--- config.mk ---
export PLATFORM = ihp-sg13g2
export DESIGN_NAME = pcs_tx_lane_unpacker_flat
export DESIGN_NICKNAME = d
export VERILOG_FILES = /design/src/rtl/pcs_tx_lane_unpacker_if.sv /design/src/rtl/pcs_tx_lane_unpacker.sv /design/src/flat_wrapper.sv
export SDC_FILE = /design/constraint.sdc
export NUM_CORES = 1
export LEC_CHECK = 0
export ABC_AREA = 1
export BUFFER_PORTS_ARGS = -buffer_cell sg13g2_buf_2
export CAP_MARGIN = 20
export CORE_ASPECT_RATIO = 2
export CORE_MARGIN = 20
export CORE_UTILIZATION = 55
export CTS_BUF_LIST = sg13g2_buf_8
export DETAILED_ROUTE_END_ITERATION = 10
export PLACE_DENSITY = 0.86
export SYNTH_ARGS = -nofsm -noshare
export SYNTH_HDL_FRONTEND = slang
export SYNTH_SLANG_ARGS = --single-unit
export TNS_END_PERCENT = 30
--- constraint.sdc ---
create_clock -name PCLK -period 1.09 [get_ports PCLK]
set_clock_uncertainty 0.05 [all_clocks]
set_input_delay 0.1635 -clock PCLK [delete_from_list [all_inputs] [get_ports PCLK]]
set_output_delay 0.1635 -clock PCLK [all_outputs]
set_load 0.005 [all_outputs]
--- src/rtl/pcs_tx_lane_unpacker_if.sv ---
// MAC-side word bus and encoder-side byte bus of the TX lane unpacker.
interface pcs_tx_lane_unpacker_if #(
    parameter int unsigned DATA_WIDTH = 32
);
    logic [DATA_WIDTH-1:0]   MAC_TX_Data;
    logic [DATA_WIDTH/8-1:0] MAC_TX_Data_k;
    logic                    MAC_Data_En;
    logic [1:0]              Width_Mode;
    logic                    MAC_Ready;
    logic [7:0]              TxData;
    logic                    TxDataK;
    logic                    Encoder_en;
    logic                    Err_Width;
    logic                    Skp_Active;

    // MAC / test driver side
    modport master (
        output MAC_TX_Data, MAC_TX_Data_k, MAC_Data_En, Width_Mode,
        input  MAC_Ready, TxData, TxDataK, Encoder_en, Err_Width, Skp_Active
    );

    // Unpacker side
    modport slave (
        input  MAC_TX_Data, MAC_TX_Data_k, MAC_Data_En, Width_Mode,
        output MAC_Ready, TxData, TxDataK, Encoder_en, Err_Width, Skp_Active
    );
endinterface

--- src/rtl/pcs_tx_lane_unpacker.sv ---
// TX lane unpacker: queues MAC words of 1/2/4/8 bytes and emits one byte
// plus K flag per PCLK towards the 8b/10b encoder.
// Optional SKP ordered-set insertion is built when PCS_TX_SKP_INSERT_EN is defined.
module pcs_tx_lane_unpacker #(
    parameter int unsigned DATA_WIDTH   = 32,
    parameter int unsigned FIFO_DEPTH   = 4,
    parameter int unsigned SKP_INTERVAL = 1180
) (
    input  logic                    PCLK,
    input  logic                    RST_n,
    pcs_tx_lane_unpacker_if.slave   bus
);

    localparam int unsigned BYTES    = DATA_WIDTH / 8;
    localparam int unsigned MAX_MODE = $clog2(BYTES);
    localparam int unsigned PTR_W    = (FIFO_DEPTH > 1) ? $clog2(FIFO_DEPTH) : 1;
    localparam int unsigned CNT_W    = PTR_W + 1;
    localparam int unsigned REM_W    = $clog2(BYTES) + 1;

    localparam logic [1:0] ST_IDLE  = 2'd0;
    localparam logic [1:0] ST_SHIFT = 2'd1;
`ifdef PCS_TX_SKP_INSERT_EN
    localparam logic [1:0] ST_SKP   = 2'd2;
    localparam logic [7:0] COM_BYTE = 8'hBC;
    localparam logic [7:0] SKP_BYTE = 8'h1C;
`endif

    // Elaboration-time parameter sanity
    if (!(DATA_WIDTH == 8 || DATA_WIDTH == 16 || DATA_WIDTH == 32 || DATA_WIDTH == 64)) begin : g_bad_width
        $error("DATA_WIDTH must be 8, 16, 32 or 64");
    end
    if (FIFO_DEPTH < 2 || (FIFO_DEPTH & (FIFO_DEPTH - 1)) != 0) begin : g_bad_depth
        $error("FIFO_DEPTH must be a power of 2 and >= 2");
    end
    if (SKP_INTERVAL == 0 || SKP_INTERVAL > 65535) begin : g_bad_interval
        $error("SKP_INTERVAL must be 1..65535");
    end

    typedef struct packed {
        logic [DATA_WIDTH-1:0] data;
        logic [BYTES-1:0]      k;
        logic [1:0]            mode;
    } entry_t;

    entry_t               mem [FIFO_DEPTH];
    logic [PTR_W-1:0]     wr_ptr;
    logic [PTR_W-1:0]     rd_ptr;
    logic [CNT_W-1:0]     fifo_cnt;
    logic [CNT_W-1:0]     fifo_cnt_n;
    logic                 push_c;
    logic                 pop_c;
    logic                 mode_ok_c;
    logic [1:0]           mode_wr_c;
    entry_t               head;

    logic [1:0]            state, state_n;
    logic [DATA_WIDTH-1:0] sh_data, sh_data_n;
    logic [BYTES-1:0]      sh_k, sh_k_n;
    logic [REM_W-1:0]      rem, rem_n;
    logic                  boundary_c;
    logic [7:0]            tx_data_n;
    logic                  tx_k_n;
    logic                  tx_en_n;
`ifdef PCS_TX_SKP_INSERT_EN
    logic [1:0]            skp_idx, skp_idx_n;
    logic [15:0]           skp_cnt, skp_cnt_n;
    logic                  skp_act_n;
`endif

    assign push_c     = bus.MAC_Data_En & bus.MAC_Ready;
    assign mode_ok_c  = (bus.Width_Mode <= 2'(MAX_MODE));
    assign mode_wr_c  = mode_ok_c ? bus.Width_Mode : 2'(MAX_MODE);
    assign head       = mem[rd_ptr];
    assign fifo_cnt_n = fifo_cnt + CNT_W'(push_c) - CNT_W'(pop_c);

    // Word storage; contents need no reset since the pointers are flushed
    always_ff @(posedge PCLK) begin
        if (push_c) begin
            mem[wr_ptr] <= '{data: bus.MAC_TX_Data, k: bus.MAC_TX_Data_k, mode: mode_wr_c};
        end
    end

    // FIFO pointers, registered ready and sticky width error
    always_ff @(posedge PCLK) begin
        if (!RST_n) begin
            wr_ptr        <= '0;
            rd_ptr        <= '0;
            fifo_cnt      <= '0;
            bus.MAC_Ready <= 1'b0;
            bus.Err_Width <= 1'b0;
        end else begin
            if (push_c) begin
                wr_ptr <= wr_ptr + PTR_W'(1);
            end
            if (pop_c) begin
                rd_ptr <= rd_ptr + PTR_W'(1);
            end
            fifo_cnt      <= fifo_cnt_n;
            bus.MAC_Ready <= (fifo_cnt_n != CNT_W'(FIFO_DEPTH));
            if (push_c && !mode_ok_c) begin
                bus.Err_Width <= 1'b1;
            end
        end
    end

    // Unpacker state register and registered encoder-side outputs
    always_ff @(posedge PCLK) begin
        if (!RST_n) begin
            state          <= ST_IDLE;
            sh_data        <= '0;
            sh_k           <= '0;
            rem            <= '0;
            bus.TxData     <= 8'h00;
            bus.TxDataK    <= 1'b0;
            bus.Encoder_en <= 1'b0;
`ifdef PCS_TX_SKP_INSERT_EN
            skp_idx        <= 2'd0;
            skp_cnt        <= 16'd0;
            bus.Skp_Active <= 1'b0;
`endif
        end else begin
            state          <= state_n;
            sh_data        <= sh_data_n;
            sh_k           <= sh_k_n;
            rem            <= rem_n;
            bus.TxData     <= tx_data_n;
            bus.TxDataK    <= tx_k_n;
            bus.Encoder_en <= tx_en_n;
`ifdef PCS_TX_SKP_INSERT_EN
            skp_idx        <= skp_idx_n;
            skp_cnt        <= skp_cnt_n;
            bus.Skp_Active <= skp_act_n;
`endif
        end
    end

`ifndef PCS_TX_SKP_INSERT_EN
    assign bus.Skp_Active = 1'b0;
`endif

    // Next state: emit a byte per cycle; at word boundaries insert SKP or pop the next word
    always_comb begin
        state_n    = state;
        sh_data_n  = sh_data;
        sh_k_n     = sh_k;
        rem_n      = rem;
        pop_c      = 1'b0;
        boundary_c = 1'b0;
        tx_data_n  = 8'h00;
        tx_k_n     = 1'b0;
        tx_en_n    = 1'b0;
`ifdef PCS_TX_SKP_INSERT_EN
        skp_idx_n  = skp_idx;
        skp_cnt_n  = skp_cnt;
        skp_act_n  = 1'b0;
`endif
        case (state)
            ST_IDLE: boundary_c = 1'b1;
            ST_SHIFT: begin
                tx_data_n = sh_data[7:0];
                tx_k_n    = sh_k[0];
                tx_en_n   = 1'b1;
`ifdef PCS_TX_SKP_INSERT_EN
                skp_cnt_n = (skp_cnt == 16'hFFFF) ? skp_cnt : skp_cnt + 16'd1;
`endif
                if (rem == '0) begin
                    boundary_c = 1'b1;
                end else begin
                    sh_data_n = sh_data >> 8;
                    sh_k_n    = sh_k >> 1;
                    rem_n     = rem - REM_W'(1);
                end
            end
`ifdef PCS_TX_SKP_INSERT_EN
            ST_SKP: begin
                tx_data_n = (skp_idx == 2'd0) ? COM_BYTE : SKP_BYTE;
                tx_k_n    = 1'b1;
                tx_en_n   = 1'b1;
                skp_act_n = 1'b1;
                if (skp_idx == 2'd3) begin
                    skp_cnt_n  = 16'd0;
                    boundary_c = 1'b1;
                end else begin
                    skp_idx_n = skp_idx + 2'd1;
                end
            end
`endif
            default: state_n = ST_IDLE;
        endcase

        if (boundary_c) begin
`ifdef PCS_TX_SKP_INSERT_EN
            if (skp_cnt_n >= 16'(SKP_INTERVAL)) begin
                state_n   = ST_SKP;
                skp_idx_n = 2'd0;
            end else
`endif
            if (fifo_cnt != '0) begin
                pop_c     = 1'b1;
                sh_data_n = head.data;
                sh_k_n    = head.k;
                rem_n     = REM_W'((32'd1 << head.mode) - 32'd1);
                state_n   = ST_SHIFT;
            end else begin
                state_n = ST_IDLE;
            end
        end
    end

endmodule

--- src/flat_wrapper.sv ---
// flat-port wrapper written by rule: the top's interface ports become plain ports
module pcs_tx_lane_unpacker_flat 
#(
    parameter int unsigned DATA_WIDTH   = 32,
    parameter int unsigned FIFO_DEPTH   = 4,
    parameter int unsigned SKP_INTERVAL = 1180
)
  (PCLK, RST_n, bus_MAC_TX_Data, bus_MAC_TX_Data_k, bus_MAC_Data_En, bus_Width_Mode, bus_MAC_Ready, bus_TxData, bus_TxDataK, bus_Encoder_en, bus_Err_Width, bus_Skp_Active);
  pcs_tx_lane_unpacker_if #(.DATA_WIDTH(DATA_WIDTH)) bus_i ();
  input  logic PCLK;
  input  logic RST_n;
  input wire logic [$bits(bus_i.MAC_TX_Data)-1:0] bus_MAC_TX_Data;
  input wire logic [$bits(bus_i.MAC_TX_Data_k)-1:0] bus_MAC_TX_Data_k;
  input wire logic [$bits(bus_i.MAC_Data_En)-1:0] bus_MAC_Data_En;
  input wire logic [$bits(bus_i.Width_Mode)-1:0] bus_Width_Mode;
  output wire logic [$bits(bus_i.MAC_Ready)-1:0] bus_MAC_Ready;
  output wire logic [$bits(bus_i.TxData)-1:0] bus_TxData;
  output wire logic [$bits(bus_i.TxDataK)-1:0] bus_TxDataK;
  output wire logic [$bits(bus_i.Encoder_en)-1:0] bus_Encoder_en;
  output wire logic [$bits(bus_i.Err_Width)-1:0] bus_Err_Width;
  output wire logic [$bits(bus_i.Skp_Active)-1:0] bus_Skp_Active;
  assign bus_i.MAC_TX_Data = bus_MAC_TX_Data;
  assign bus_i.MAC_TX_Data_k = bus_MAC_TX_Data_k;
  assign bus_i.MAC_Data_En = bus_MAC_Data_En;
  assign bus_i.Width_Mode = bus_Width_Mode;
  assign bus_MAC_Ready = bus_i.MAC_Ready;
  assign bus_TxData = bus_i.TxData;
  assign bus_TxDataK = bus_i.TxDataK;
  assign bus_Encoder_en = bus_i.Encoder_en;
  assign bus_Err_Width = bus_i.Err_Width;
  assign bus_Skp_Active = bus_i.Skp_Active;
  pcs_tx_lane_unpacker #(.DATA_WIDTH(DATA_WIDTH), .FIFO_DEPTH(FIFO_DEPTH), .SKP_INTERVAL(SKP_INTERVAL)) u_core (.PCLK(PCLK), .RST_n(RST_n), .bus(bus_i));
endmodule
==> tab_implementation.tex, run 1 <==
\begin{tabular}{lr}
\hline
Metric & Value \\
\hline
\multicolumn{2}{l}{\textbf{Timing}} \\
Worst slew margin relative to its limit & 90.7\% \\
Clock period minus worst slack & 1.19 ns \\
Period utilisation layout & 109\% \\
Final Hold Fails & 0 \\
Max Clk Rate & 0.841 GHz \\
Worst setup slack after layout & -0.0990 ns \\
Number of max-slew violations in the final report & 0 \\
Final number of setup-violating endpoints & 37 \\
Pins over their fanout limit & 0 \\
Worst Hold Slack & 0.0173 ns \\
RSZ-0062 raised after global routing & yes \\
Transition time at the pin with the least slew margin & 0.233 ns \\
\multicolumn{2}{l}{\textbf{Route}} \\
Number of routed nets with antenna violations & 0 \\
Number of vias per cell after detailed routing & 6.13 \\
Number of iterations in the first detailed-routing pass & 5 \\
Number of remaining DRC errors & 0 \\
Initial detailed-routing violation count & 645 \\
Total via count after detailed routing & 8727 \\
Post-detailed-routing wire length & 37.9 mm \\
Routed wire length per instance & 26.6 microns \\
\multicolumn{2}{l}{\textbf{Layout}} \\
Most common cell after layout, fill and taps aside & tiehi \\
Commonest cells after routing, fill and taps aside & tiehi, dfrbpq\_1, o21ai\_1 \\
Antenna cell count & 0 \\
Fraction of final layout cells with drive strength greater than 1 & 19.0\% \\
Fillcell total & 1244 \\
Area of combinational cells with multiple inputs & 5910 sq um \\
Register cell area after layout & 10400 sq um \\
NumNets Final & 1465 \\
Final non-filler cell total & 1424 \\
Area added between synthesis and finish & 29.0\% \\
\multicolumn{2}{l}{\textbf{Yosys}} \\
Syn. warnings & 1 \\
Area of the mapped netlist & 17300 sq um \\
Distinct cell type count of the synthesized netlist & 28 \\
XOR/XNOR Fraction of Synth Area & 0.335\% \\
Area fraction in compound gates after synthesis & 19.1\% \\
Synthesized flop and latch total & 213 \\
Syn Inst Count & 1031 \\
Sequential area share after synthesis & 60.2\% \\
Main combinational cell family by area after synthesis & compound AO/OA/AOI/OAI gates \\
Simple logic cell fraction of the synthesized area & 13.4\% \\
Multiplexer area fraction after synthesis & 0.314\% \\
Average footprint of a synthesized cell & 16.8 sq um \\
\multicolumn{2}{l}{\textbf{Power and ir drop}} \\
Ratio of total power to cell area & 1310 nW/um\^{}2 \\
Static leakage & 709 nW \\
Peak ir drop on the vdd network & 26.8 mV \\
\multicolumn{2}{l}{\textbf{Setup path}} \\
Kind of start point of the critical path & flop \\
Crit-path most repeated cell & buf\_8 \\
Crit Path Category & reg -> reg \\
Worst Setup End Kind & flop \\
Chain of cells forming the critical path & inv\_2, nand3b\_1, buf\_1, buf\_2, nor2\_2, buf\_8, buf\_8, a221oi\_1, nor2\_1 \\
Largest incremental delay on the critical path & 0.19 ns \\
Reg-to-reg setup timing slack & -0.1 ns \\
Req. time, crit path & 1.17 ns \\
Slowest cell on crit path & dfrbpq\_2 \\
Critical path arrival & 1.27 ns \\
Critical-path maximum fanout & 8 \\
\multicolumn{2}{l}{\textbf{GRT}} \\
Overflow left after global routing & 0 \\
Initial antenna violation count & 0 \\
Vias in the first global route & 7699 \\
Tot GR Track Use & 9.31\% \\
Maximum number of pins on one net before global-route repair & 9 \\
Global-route wire length before repair & 52.1 mm \\
\multicolumn{2}{l}{\textbf{Die}} \\
Height of the die & 291 microns \\
Top-level port count & 54 \\
X dimension of the die & 166 microns \\
Placeable core region & 30800 sq um \\
N\_taps & 0 \\
Std cell rows & 65 \\
Initial core utilization & 56.3\% \\
Full die area & 48200 sq um \\
\multicolumn{2}{l}{\textbf{Placement}} \\
PortBufs & 52 \\
Detailed Place HPWL & 25.4 mm \\
Dpl cells & 1368 \\
Routability Congestion & 0.485 \\
\multicolumn{2}{l}{\textbf{CTS}} \\
TritonCTS clock tree & done \\
Clock slew seen by the registers of the worst setup and hold paths & 0.03 ns \\
CTS sink count & 213 \\
H-tree depth & 2 \\
Library cell used as clock root buffer & buf\_8 \\
Cts bufs inserted & 32 \\
Clk buf depth & 3 \\
CTS Hold Buffers Added & 0 \\
Clock latency of the later-clocked register in the worst-skew pair & 0.27 ns \\
\multicolumn{2}{l}{\textbf{Min path}} \\
Worst hold path type & in -> reg \\
\multicolumn{2}{l}{\textbf{Run status}} \\
Outcome & complete, but fails checks \\
Violations in the final reports & setup timing \\
\multicolumn{2}{l}{\textbf{Flow run}} \\
Max-Cap Viols & 0 \\
\hline
\end{tabular}
==> cell usage after synthesis <==
master      n  area (sq um)
tiehi       1          7.26
nor2_1     83           602
mux2_1      3          54.4
xor2_1      2          29.0
nand2_1   179          1300
a21oi_1   125          1130
nor3_1      5          45.4
nor2b_2     1          12.7
nand3_1     4          36.3
xnor2_1     2          29.0
dfrbpq_1  213         10400
inv_1      82           446
a221oi_1   33           479
nor2b_1    11          99.8
buf_2      38           345
inv_2       4          29.0
nor2_2      3          32.7
buf_4       4          58.1
tielo       1          7.26
nand2b_1    1          9.07
nand2_2     5          54.4
and2_1     13           118
buf_8       1          23.6
a21oi_2     2          29.0
o21ai_1   168          1520
buf_1      33           240
nand3b_1    1          12.7
a22oi_1    13           141
==> cell type report <==
cell class                      count  area share (%)
Multi-Input combinational cell    654            26.4
Clock buffer                       34            3.59
Inverter                           86            2.22
Timing Repair Buffer              223            14.1
Tie cell                          214            6.94
Sequential cell                   213            46.7
==> power breakdown <==
group,total [mW],switching [mW],internal (mW)
clock,4.21,1.91,2.30
sequential,16.2,1.20,15.0
combinational,8.96,4.77,4.19
total,29.4,7.88,21.5
==> worst paths after layout <==
check                           startpoint                               to  cells after the start
min                    bus_MAC_TX_Data[26]      u_core.mem[1][32]$_DFFE_PP_                      3
min reg2reg   u_core.sh_data[0]$_SDFF_PN0_  u_core.bus.TxData[0]$_SDFF_PN0_                      1
max reg2reg  u_core.fifo_cnt[1]$_SDFF_PN0_        u_core.sh_k[0]$_SDFF_PN0_                      9
max          u_core.fifo_cnt[1]$_SDFF_PN0_        u_core.sh_k[0]$_SDFF_PN0_                      9
==> routing by layer <==
| metal | wire [microns] | GRT usage, % | share of wire (%) |
|---|---|---|---|
| Metal4 | 4710 | 0.401 | 12 |
| Metal2 | 20200 | 26.6 | 53 |
| Metal5 | 58 | 0 | 0.15 |
| Metal3 | 12900 | 11.6 | 34 |
==> critical path: cells and delay by family, from the launching register on <==
family | cells | cell delay [ns]
AO/OA/AOI/OAI | 1 | 0.10
buffers and inverters | 5 | 0.44
flip-flops | 1 | 0.19
AND/OR/NAND/NOR | 3 | 0.29
==> state kept, by name, indices dropped and copies added (netlist names), named ones only <==
register               cells
u_core.sh_data            32
u_core.rem                 3
u_core.bus.TxData          8
u_core.wr_ptr              2
u_core.mem               152
u_core.bus.Encoder_en      1
u_core.rd_ptr              2
u_core.state               1
u_core.bus.Err_Width       1
u_core.fifo_cnt            3
u_core.sh_k                4
u_core.bus.MAC_Ready       1
u_core.bus.TxDataK         1
==> kinds of logic after synthesis <==
kind of cell | count (synthesis)
compound gates | 341
simple gates | 306
flops | 213
buf+inv | 162
xor+xnor | 4
mux | 3
other cells | 2
==> through the flow <==
| stage | setup slack [ns] | TNS [ns] | cell area, sq um | total power, mW | util, % |
|---|---|---|---|---|---|
| floorplan | -0.0168 | -0.0301 | 18900 | 20.4 | - |
| global placement | -0.0419 | -0.976 | 20600 | 23.1 | 66.8 |
| global route | -0.147 | -4.53 | 22400 | 30.6 | 72.7 |
| CTS | -0.0694 | -0.528 | 21500 | 27.9 | 69.9 |
| detailed placement | -0.582 | -13.43 | 20600 | 23.5 | 66.9 |
| finish | -0.0990 | -1.93 | 22400 | 29.4 | 72.7 |
==> repair_timing <==
action,CTS,global route
endpoints found under the setup margin,95,125
pin swaps,5,30
setup buffers,7,16
resized for setup,21,95
(Power assumes the default switching activity.)
==> run 2: changes to the inputs <==
--- a/config.mk
+++ b/config.mk
@@ -8,9 +8,11 @@
 export ABC_AREA = 1
 export BUFFER_PORTS_ARGS = -buffer_cell sg13g2_buf_2
 export CAP_MARGIN = 20
+export CELL_PAD_IN_SITES_DETAIL_PLACEMENT = 0
+export CELL_PAD_IN_SITES_GLOBAL_PLACEMENT = 1
 export CORE_ASPECT_RATIO = 2
 export CORE_MARGIN = 20
-export CORE_UTILIZATION = 55
+export CORE_UTILIZATION = 45
 export CTS_BUF_LIST = sg13g2_buf_8
 export DETAILED_ROUTE_END_ITERATION = 10
 export PLACE_DENSITY = 0.86
==> run 2 against run 1 <==
- the flow still finishes with violations (setup timing)
- non-clock buffer count grew 4
- critical path depth shrank 1
- flip-flop and latch count is the same
- sequential power is essentially flat
- cell count grew 0.28%
- combinational power shrank 15%
- sequential share of layout area grew 0.70 points
==> tab_implementation.tex, run 2 (same netlist as run 1, synthesis figures left out) <==
\begin{tabular}{lr}
\hline
Metric & Value \\
\hline
\multicolumn{2}{l}{\textbf{Timing}} \\
Final Hold Fails & 0 \\
Number of max-slew violations in the final report & 0 \\
Max Clk Rate & 0.864 GHz \\
Clock period minus worst slack & 1.16 ns \\
Transition time at the pin with the least slew margin & 0.216 ns \\
Worst slew margin relative to its limit & 91.4\% \\
Period utilisation layout & 106\% \\
Post-route setup TNS & -1.05 ns \\
RSZ-0062 raised after global routing & yes \\
Worst Hold Slack & 0.0241 ns \\
Pins over their fanout limit & 0 \\
Worst setup slack after layout & -0.0680 ns \\
Final number of setup-violating endpoints & 31 \\
\multicolumn{2}{l}{\textbf{Power and ir drop}} \\
Post-layout power & 27.9 mW \\
Peak ir drop on the vdd network & 18.3 mV \\
Static leakage & 1100 nW \\
Ratio of total power to cell area & 1270 nW/um\^{}2 \\
\multicolumn{2}{l}{\textbf{Setup path}} \\
Req. time, crit path & 1.18 ns \\
Crit Path Category & reg -> reg \\
Worst flop-to-flop path endpoint & u\_core.sh\_k[1]\$\_SDFF\_PN0\_ \\
Critical-path maximum fanout & 8 \\
Critical path arrival & 1.25 ns \\
Critical register-to-register path startpoint & u\_core.fifo\_cnt[1]\$\_SDFF\_PN0\_ \\
Register-to-Register Path Depth & 8 \\
Worst setup path endpoint & u\_core.sh\_k[1]\$\_SDFF\_PN0\_ \\
Reg-to-reg setup timing slack & -0.07 ns \\
Worst Setup End Kind & flop \\
Kind of start point of the critical path & flop \\
Worst setup path startpoint & u\_core.fifo\_cnt[1]\$\_SDFF\_PN0\_ \\
\multicolumn{2}{l}{\textbf{Route}} \\
Initial detailed-routing violation count & 348 \\
Number of iterations in the first detailed-routing pass & 5 \\
Number of routed nets with antenna violations & 0 \\
Routed length on Metal2 & 19.0 mm \\
Routed Metal4 length & 1.06 mm \\
Metal3 wire length & 11.8 mm \\
Routed wire length per instance & 22.4 microns \\
Number of remaining DRC errors & 0 \\
Top Metal Used & Metal4 \\
Total via count after detailed routing & 7789 \\
Post-detailed-routing wire length & 31.9 mm \\
Number of vias per cell after detailed routing & 5.45 \\
\multicolumn{2}{l}{\textbf{Layout}} \\
Fillcell total & 2058 \\
Most common cell after layout, fill and taps aside & tiehi \\
Register containing the most flip-flops in the final layout & u\_core.mem \\
Registers with the most flip-flops & u\_core.mem (152), u\_core.sh\_data (32), u\_core.bus.TxData (8) \\
Final non-filler cell total & 1428 \\
Area added between synthesis and finish & 27.1\% \\
Flip-flop count of the largest register after layout & 152 \\
Fraction of final layout cells with drive strength greater than 1 & 15.3\% \\
NumNets Final & 1469 \\
Commonest cells after routing, fill and taps aside & tiehi, dfrbpq\_1, nand2\_1 \\
Antenna cell count & 0 \\
\multicolumn{2}{l}{\textbf{CTS}} \\
Cts bufs inserted & 32 \\
CTS sink count & 213 \\
H-tree depth & 2 \\
Clock slew seen by the registers of the worst setup and hold paths & 0.03 ns \\
Clock latency of the later-clocked register in the worst-skew pair & 0.27 ns \\
Library cell used as clock root buffer & buf\_8 \\
TritonCTS clock tree & done \\
Clk buf depth & 3 \\
\multicolumn{2}{l}{\textbf{Placement}} \\
Dpl cells & 1380 \\
Place WS & -0.167 ns \\
PortBufs & 52 \\
Routability Congestion & 0.487 \\
Detailed Place HPWL & 24.8 mm \\
\multicolumn{2}{l}{\textbf{GRT}} \\
Overflow left after global routing & 0 \\
Vias in the first global route & 7740 \\
Tot GR Track Use & 7.54\% \\
Initial antenna violation count & 0 \\
Global-route wire length before repair & 49.9 mm \\
Maximum number of pins on one net before global-route repair & 9 \\
\multicolumn{2}{l}{\textbf{Die}} \\
Height of the die & 318 microns \\
Initial core utilization & 46.1\% \\
Full die area & 56800 sq um \\
X dimension of the die & 179 microns \\
Placeable core region & 37600 sq um \\
Top-level port count & 54 \\
Std cell rows & 72 \\
N\_taps & 0 \\
\multicolumn{2}{l}{\textbf{Min path}} \\
Worst hold path type & in -> reg \\
\multicolumn{2}{l}{\textbf{Flow run}} \\
Max-Cap Viols & 0 \\
\multicolumn{2}{l}{\textbf{Run status}} \\
Outcome & complete, but fails checks \\
Violations in the final reports & setup timing \\
\hline
\end{tabular}
[run 2: cell count changes in the layout (fill, tap and decap cells not counted), moves of 3 or more]
cell / delta
buf_4: +3
nand2_2: -9
a21oi_2: -14
nand2_1: +9
nor2_1: +5
dlygate4sd3_1: +10
buf_8: -10
buf_2: -10
nor2_2: -5
a21oi_1: +14
buf_16: -4
buf_1: +15
[run 2: critical path, stage by stage (launching register included)]
cell and delay, ns:
dfrbpq_2 0.19, inv_2 0.03, nand3b_1 0.13, buf_1 0.11, nor2_1 0.13, buf_4 0.17
buf_8 0.09, a221oi_1 0.06, nor2_1 0.06
[run 2: area by class of cell]
cell class	instances	area (sq um)	share of cell area, %
repair buffers	227	2970	13.5
clock buffers	34	802	3.64
inverters	86	481	2.18
multi-input cells	654	5790	26.3
flip-flops and latches	213	10400	47.4
tie cells	214	1550	7.05
[run 2: worst min path at each step]
stage,start,to,cells after the start
floorplan,RST_n,u_core.fifo_cnt[1]$_SDFF_PN0_,1
global placement,u_core.sh_data[2]$_SDFF_PN0_,u_core.bus.TxData[2]$_SDFF_PN0_,1
CTS,bus_MAC_TX_Data[31],u_core.mem[1][37]$_DFFE_PP_,3
detailed placement,u_core.sh_data[6]$_SDFF_PN0_,u_core.bus.TxData[6]$_SDFF_PN0_,1
global route,bus_Width_Mode[0],u_core.bus.Err_Width$_SDFFE_PN0P_,3
finish,bus_MAC_TX_Data[11],u_core.mem[3][17]$_DFFE_PP_,3
[run 2: metrics by stage]
| stage | cell area [sq um] | utilization, % |
|---|---|---|
| 6_report | 22000 | 58.6 |
| 3_3_place_gp | 20800 | 55.4 |
| 4_1_cts | 21800 | 57.9 |
| 5_1_grt | 22000 | 58.6 |
| 3_5_place_dp | 20800 | 55.4 |
| 2_1_floorplan | 18900 | - |
[run 2: repair_timing]
action / CTS / global route
hold endpoints to repair: 5 / 5
setup endpoints to repair: 52 / 145
setup buffers: 0 / 4
resized for setup: 13 / 24
pin swaps: 1 / 6
hold buffers: 5 / 5
gates cloned: 0 / 0
[run 2: where the power goes]
part,switching [mW],internal [mW]
registers,1.06,15.0
logic,4.05,3.58
clock network,1.89,2.30
[run 2: per-layer routing]
layer   up-vias  global-route usage [%]
Metal1     4190                       -
Metal4        0                  0.0695
Metal5        -                       0
Metal3      169                    10.1
Metal2     3430                    21.1
